--- src/rtl/display_scan_ctrl_pkg.sv ---
// Shared constants for the multiplexed 7-segment scan controller.
// Segment vectors are active-low with a on bit 0 through g on bit 6.
package display_scan_ctrl_pkg;

  localparam logic [6:0] SEG_OFF = 7'h7F;
  localparam logic [7:0] AN_OFF  = 8'hFF;

  localparam int SEG_A = 0;
  localparam int SEG_B = 1;
  localparam int SEG_C = 2;
  localparam int SEG_D = 3;
  localparam int SEG_E = 4;
  localparam int SEG_F = 5;
  localparam int SEG_G = 6;

  typedef logic [1:0] state_t;
  localparam state_t ST_IDLE  = 2'd0;
  localparam state_t ST_BLANK = 2'd1;
  localparam state_t ST_SHOW  = 2'd2;

endpackage

--- src/rtl/hex7_decoder.sv ---
// Hex nibble to active-low 7-segment pattern (a = bit 0 .. g = bit 6).
module hex7_decoder
  import display_scan_ctrl_pkg::*;
(
  input  logic [3:0] i_nibble,
  output logic [6:0] o_seg
);

  always_comb begin
    o_seg = SEG_OFF;
    case (i_nibble)
      4'h0: o_seg = 7'h40;
      4'h1: o_seg = 7'h79;
      4'h2: o_seg = 7'h24;
      4'h3: o_seg = 7'h30;
      4'h4: o_seg = 7'h19;
      4'h5: o_seg = 7'h12;
      4'h6: o_seg = 7'h02;
      4'h7: o_seg = 7'h78;
      4'h8: o_seg = 7'h00;
      4'h9: o_seg = 7'h10;
      4'hA: o_seg = 7'h08;
      4'hB: o_seg = 7'h03;
      4'hC: o_seg = 7'h46;
      4'hD: o_seg = 7'h21;
      4'hE: o_seg = 7'h06;
      4'hF: o_seg = 7'h0E;
      default: o_seg = SEG_OFF;
    endcase
  end

endmodule

--- src/rtl/display_scan_ctrl.sv ---
// Multi-digit common-anode scan controller: blank guard + show per digit slot,
// double-buffered value capture at frame boundaries, one shared hex decoder.
module display_scan_ctrl
  import display_scan_ctrl_pkg::*;
#(
  parameter int DIGITS       = 4,
  parameter int PRESCALE     = 50000,
  parameter int BLANK_CYCLES = 64
) (
  input  logic                  clk,
  input  logic                  rst,
  input  logic                  en,
  input  logic [4*DIGITS-1:0]   value,
  input  logic                  load,
  input  logic [DIGITS-1:0]     dp_in,
  input  logic                  lz_blank,
  output logic [DIGITS-1:0]     an,
  output logic [6:0]            seg,
  output logic                  dp,
  output logic                  frame_done
);

  localparam int CNT_W = $clog2(PRESCALE);
  localparam int IDX_W = $clog2(DIGITS);
  localparam logic [CNT_W-1:0]  BLANK_LAST = CNT_W'(BLANK_CYCLES - 1);
  localparam logic [CNT_W-1:0]  SHOW_LAST  = CNT_W'(PRESCALE - BLANK_CYCLES - 1);
  localparam logic [IDX_W-1:0]  IDX_LAST   = IDX_W'(DIGITS - 1);
  localparam logic [DIGITS-1:0] AN_ALL_OFF = AN_OFF[DIGITS-1:0];

  state_t              r_state;
  logic [CNT_W-1:0]    r_cnt;
  logic [IDX_W-1:0]    r_idx;
  logic [4*DIGITS-1:0] r_active;
  logic [4*DIGITS-1:0] r_pending;
  logic                r_pend_valid;
  logic [DIGITS-1:0]   r_an;
  logic [6:0]          r_seg;
  logic                r_dp;
  logic                r_frame_done;

  state_t              w_state_next;
  logic [CNT_W-1:0]    w_cnt_next;
  logic [IDX_W-1:0]    w_idx_next;
  logic                w_blank_entry;
  logic                w_frame_entry;
  logic [4*DIGITS-1:0] w_active_next;
  logic [3:0]          w_nib [DIGITS];
  logic [DIGITS-1:0]   w_lz;
  logic [6:0]          w_dec_seg;

  always_comb begin
    w_state_next = r_state;
    w_cnt_next   = r_cnt + 1'b1;
    w_idx_next   = r_idx;
    if (!en) begin
      w_state_next = ST_IDLE;
      w_cnt_next   = '0;
      w_idx_next   = '0;
    end else begin
      case (r_state)
        ST_IDLE: begin
          w_state_next = ST_BLANK;
          w_cnt_next   = '0;
        end
        ST_BLANK: begin
          if (r_cnt == BLANK_LAST) begin
            w_state_next = ST_SHOW;
            w_cnt_next   = '0;
          end
        end
        ST_SHOW: begin
          if (r_cnt == SHOW_LAST) begin
            w_state_next = ST_BLANK;
            w_cnt_next   = '0;
            w_idx_next   = (r_idx == IDX_LAST) ? '0 : r_idx + 1'b1;
          end
        end
        default: begin
          w_state_next = ST_IDLE;
          w_cnt_next   = '0;
          w_idx_next   = '0;
        end
      endcase
    end
  end

  // Frame boundary: a same-cycle load bypasses the pending buffer.
  assign w_blank_entry = (w_state_next == ST_BLANK) && (r_state != ST_BLANK);
  assign w_frame_entry = w_blank_entry && (w_idx_next == '0);
  assign w_active_next = !w_frame_entry ? r_active :
                         load           ? value    :
                         r_pend_valid   ? r_pending : r_active;

  genvar gi;
  generate
    for (gi = 0; gi < DIGITS; gi++) begin : g_digit
      assign w_nib[gi] = w_active_next[4*gi +: 4];
      if (gi == 0) begin : g_units
        assign w_lz[gi] = 1'b0;
      end else begin : g_upper
        assign w_lz[gi] = (w_active_next[4*DIGITS-1:4*gi] == '0);
      end
    end
  endgenerate

  hex7_decoder u_dec (
    .i_nibble (w_nib[w_idx_next]),
    .o_seg    (w_dec_seg)
  );

  always_ff @(posedge clk or posedge rst) begin
    if (rst) begin
      r_state      <= ST_IDLE;
      r_cnt        <= '0;
      r_idx        <= '0;
      r_active     <= '0;
      r_pending    <= '0;
      r_pend_valid <= 1'b0;
      r_an         <= AN_ALL_OFF;
      r_seg        <= SEG_OFF;
      r_dp         <= 1'b1;
      r_frame_done <= 1'b0;
    end else begin
      r_state <= w_state_next;
      r_cnt   <= w_cnt_next;
      r_idx   <= w_idx_next;
      if (w_frame_entry) begin
        r_active     <= w_active_next;
        r_pend_valid <= 1'b0;
      end else if (load) begin
        r_pending    <= value;
        r_pend_valid <= 1'b1;
      end
      r_an <= (w_state_next == ST_SHOW) ? ~(DIGITS'(1) << w_idx_next) : AN_ALL_OFF;
      // Segments only change while every anode is off.
      if (w_blank_entry) begin
        r_seg <= (lz_blank && w_lz[w_idx_next]) ? SEG_OFF : w_dec_seg;
        r_dp  <= ~dp_in[w_idx_next];
      end
      r_frame_done <= (w_state_next == ST_SHOW) && (w_cnt_next == SHOW_LAST) &&
                      (w_idx_next == IDX_LAST);
    end
  end

  assign an         = r_an;
  assign seg        = r_seg;
  assign dp         = r_dp;
  assign frame_done = r_frame_done;

endmodule

--- config.mk ---
export PLATFORM = asap7
export DESIGN_NAME = display_scan_ctrl
export DESIGN_NICKNAME = d
export VERILOG_FILES = /design/src/rtl/display_scan_ctrl_pkg.sv /design/src/rtl/hex7_decoder.sv /design/src/rtl/display_scan_ctrl.sv
export SDC_FILE = /design/constraint.sdc
export NUM_CORES = 1
export LEC_CHECK = 0
export BUFFER_PORTS_ARGS = -buffer_cell BUFx2_ASAP7_75t_R
export CAP_MARGIN = 20
export CORE_MARGIN = 1
export CORE_UTILIZATION = 55
export CORNER = WC
export CTS_CLUSTER_DIAMETER = 15
export CTS_CLUSTER_SIZE = 14
export DETAILED_ROUTE_END_ITERATION = 8
export MAX_ROUTING_LAYER = M5
export PLACE_DENSITY = 0.76
export SYNTH_ARGS = -nofsm -noshare
export SYNTH_HDL_FRONTEND = slang
export SYNTH_HIERARCHICAL = 1
export SYNTH_MINIMUM_KEEP_SIZE = 0
export SYNTH_SLANG_ARGS = --single-unit
--- constraint.sdc ---
# times in ps, capacitances in fF
create_clock -name clk -period 1175 [get_ports clk]
set_input_delay 58.75 -clock clk [delete_from_list [all_inputs] [get_ports clk]]
set_output_delay 58.75 -clock clk [all_outputs]
set_load 1 [all_outputs]
==> run summary <==
Setup violations remaining at the end of the flow were counted as 0. The overall die width is ~12 µm. The via density per instance came out at ~7. Clock latency on the worst-skew pair, taken at its later pin, is just under 100 ps. The final core utilization is between 60% and 70%. In this run the clock root is driven by a BUFx2. The sum of negative setup slack came out at 0 ps. The post-synthesis async set-or-reset flop share is 100%.

The routed wire length on M3 is 546 µm. The finished cells cover just under 70 µm². The TritonCTS clock tree is built.

The post-route clock period utilization came out at approximately nine tenths. Combinational logic burns a little under a third of the power. The number of maximum-capacitance violations came out at 0. The critical path is of the reg -> reg type. The proportion of power drawn by the clock network came out at a little over a quarter. The worst hold path belongs to the class in -> async. In this run the power density over the cells is between 1500 and 2000 nW/µm². The routed length on M2 is 385 µm. The via count came out at between 4000 and 5000. The kind of end point of the critical path is a flip-flop. The maximum clock frequency came out at 930 MHz. The number of buffers added by the clock tree synthesis step came out at 9. In this run the cell area of the synthesized design comes to 59.0 µm². At the worst endpoint, the required time is around 1300 ps. The net switching power is ~42 µW. The clock-pin transition on the worst setup and hold timing paths is 52 ps. The total number of clock tree sinks came out at 66. The number of port buffers is 37. The minimum clock period is between 1000 and 1500 ps. The sum of net half-perimeters after detailed placement is slightly below 800 µm.

The max-slew headroom at the worst pin came out at a little under a quarter. The routed wire length is around 1100 µm. Detailed routing placed a total of approximately 80 µm of wire on M4. The effective utilization at floorplan is a little under three fifths.

The first-iteration detailed-routing DRC count is about 120. The post-detailed-route count of antenna-violating nets is 0. The instance area after placement came out at 65.3 µm². The count of yosys warnings during synthesis is 33. Leaving out fill and tap cells, the most frequent cell in the layout is BUFx2. The number of top-level pins came out at 38. The number of different library cells in the post-synthesis netlist is slightly above 40. The antenna cell count is 0. The fill cell instance count of the final layout is between 500 and 600.

The worst path setup slack after routing is 99.5 ps. The post-cts gate resize count came out at 0. The maximum number of buffers from clock root to sink is 2. The mean area per synthesized cell came out at between 0.1 and 0.15 µm². The H-tree depth is 3. Counting every instance in the synthesized netlist gives 420. STA classifies the critical path startpoint as a flip-flop. Setup repair after global routing left no endpoint under its margin.

For this run, design rule violations remaining after detail routing come to 0. The total count of max-transition violations in the final report came to 0. The global route total overflow is 0. The die covers 153 µm². The number of global-route vias before repair came out at 4067. The number of hold violations in the final report came out at 0. The synthesized design contains 66 register bits. For this run, the register share of the synthesized area comes to ~42%. The post-placement setup slack is between 100 and 150 ps. The final layout net count came out at 557.

The number of standard-cell rows in the floorplan is 38. The flow ran to the end, and the final reports show no timing, DRC or antenna violations. The leakage power summed over all cells is 0.618 µW.

The first global-routing pass estimated 1790 µm of wire. In the final layout, the share of cells above drive strength 1 is approximately 32%. Across the VDD grid, the largest voltage drop is between 0.8 and 0.9 mV. The placer's final routability congestion estimate is just over 0.6. The share of total power consumed by net switching is approximately a third.

Along the worst path, the maximum fanout reaches 16. On the final layout, the worst clock skew is ~9.2 ps. The total area inside the core boundary comes to between 100 and 150 µm².

The routed length per placed instance came out at 1.72 µm. Data on the critical path arrives at its endpoint at between 1000 and 1500 ps. The worst-margin pin slew came out at around 250 ps. The register share of total power is a little over two fifths. The internal cell power is around 83 µW. The most used flip-flop cell after synthesis is DFFASRHQNx1. The relative area change from synthesis to final layout came out at 15.4%. The count of TritonRoute iterations in the first routing pass came out at 5. The global routing usage summed across all routing layers came out at 11.7%. Leaving out fill and tap cells, the most frequent cells in the layout are BUFx2 (68), DFFASRHQNx1 (66), TIEHIx1 (66).

The largest net degree at the start of global routing came out at 49. The vertical die dimension is ~12 µm.
## registers in the layout (all words and copies together), names as in the netlist
signal        flops
an                4
dp                1
frame_done        1
r_active         16
r_cnt            16
r_idx             2
r_pend_valid      1
r_pending        16
r_state           2
seg               7
## power by group through the flow
stage	clock (µW)	sequential, µW	combinational, µW
6_report	33.7	53.3	38.9
5_1_grt	36.0	53.8	41.1
4_1_cts	34.0	53.3	39.0
2_1_floorplan	0	53.6	33.1
3_5_place_dp	0	54.6	38.1
3_3_place_gp	0	54.4	37.7
## cells in the mapped netlist, types with 8 or more instances
master       count  area share, %
AND3x1          17            2.5
BUFx2           15            1.9
OR4x1            8            1.4
OR3x1           12            1.8
OA21x2          35            6.1
NAND2x1         54            8.0
DFFASRHQNx1     66             42
AND2x2          16            2.4
AND4x1           8            1.4
INVx1           48            3.6
AO21x1          32            4.7
OAI22x1          9            2.2
OR2x2            8            1.2
NOR2x1          12            1.8
OA211x2         12            2.4
## cell families (layout without fill, tap and decap cells)
group                    count (synthesis)  after routing  share of synthesized area (%)
other                                    1             66                         0.0742
buffers and inverters                   73            125                           6.90
AO/OA/AOI/OAI                          120            120                           24.0
XOR/XNOR                                 6              6                           1.63
AND/OR/NAND/NOR                        153            153                           24.8
flip-flops                              66             66                           42.4
adder cells (fa/ha/maj)                  1              1                          0.223
## per-layer routing
metal  share of wire [%]  up-vias  GRT usage, %
M5                   4.1        0          3.23
M7                     0        -             -
M6                     0        0             -
M3                    52      254          19.2
M4                   7.6       55          2.22
M1                     -     1610             -
M2                    36     2285          19.0
## what timing repair did
action                    CTS  global route
hold buffers               16             0
hold endpoints to repair   16             0
setup buffers               0             0
## final timing paths
path / startpoint / endpoint / slack [ps] / depth (start not counted)
setup reg to reg: r_cnt[0] / seg[0] / 99 / 16
max in group asynchronous: rst / seg[4] / 940 / 3
hold / removal: rst / r_cnt[6] / 8 / 2
min in group clk: value[6] / r_pending[6] / 16 / 3
hold reg to reg: r_active[2] / r_active[2] / 77 / 1
setup / recovery: r_cnt[0] / seg[0] / 99 / 16
## cell type report
type                       instances  area [µm²]  area share (%)
clock buffer                      13        1.31            1.93
sequential                        66        25.0            36.8
tie                               66        2.89            4.24
timing repair buffer              58        4.23            6.21
clock inverter                     3       0.233           0.343
multi-input combinational        280        29.8            43.8
tap                               76        2.22            3.26
inverter                          51        2.33            3.43
## critical path, cell delays in order (launching register included)
cell and delay, ps:
DFFASRHQNx1 135, OR4x1 89, OR4x1 70, OR5x1 93, NAND3x2 71, INVx2 57, OR3x1 134, OA22x2 81
AOI211x1 23, AO21x1 76, INVx1 41, AND2x2 43, AO32x1 45, AO21x2 40, NOR2x1 17, AO21x1 31
NAND2x1 15
## metrics by stage
step	hold slack (ps)	instances	power (µW)
6_report	8.18	613	126
5_1_grt	2.39	613	131
4_1_cts	7.14	613	126
3_5_place_dp	79.1	581	92.7
3_3_place_gp	79.1	581	92.2
2_1_floorplan	73.6	485	86.7
No activity file was read; power rests on OpenSTA's default activity.
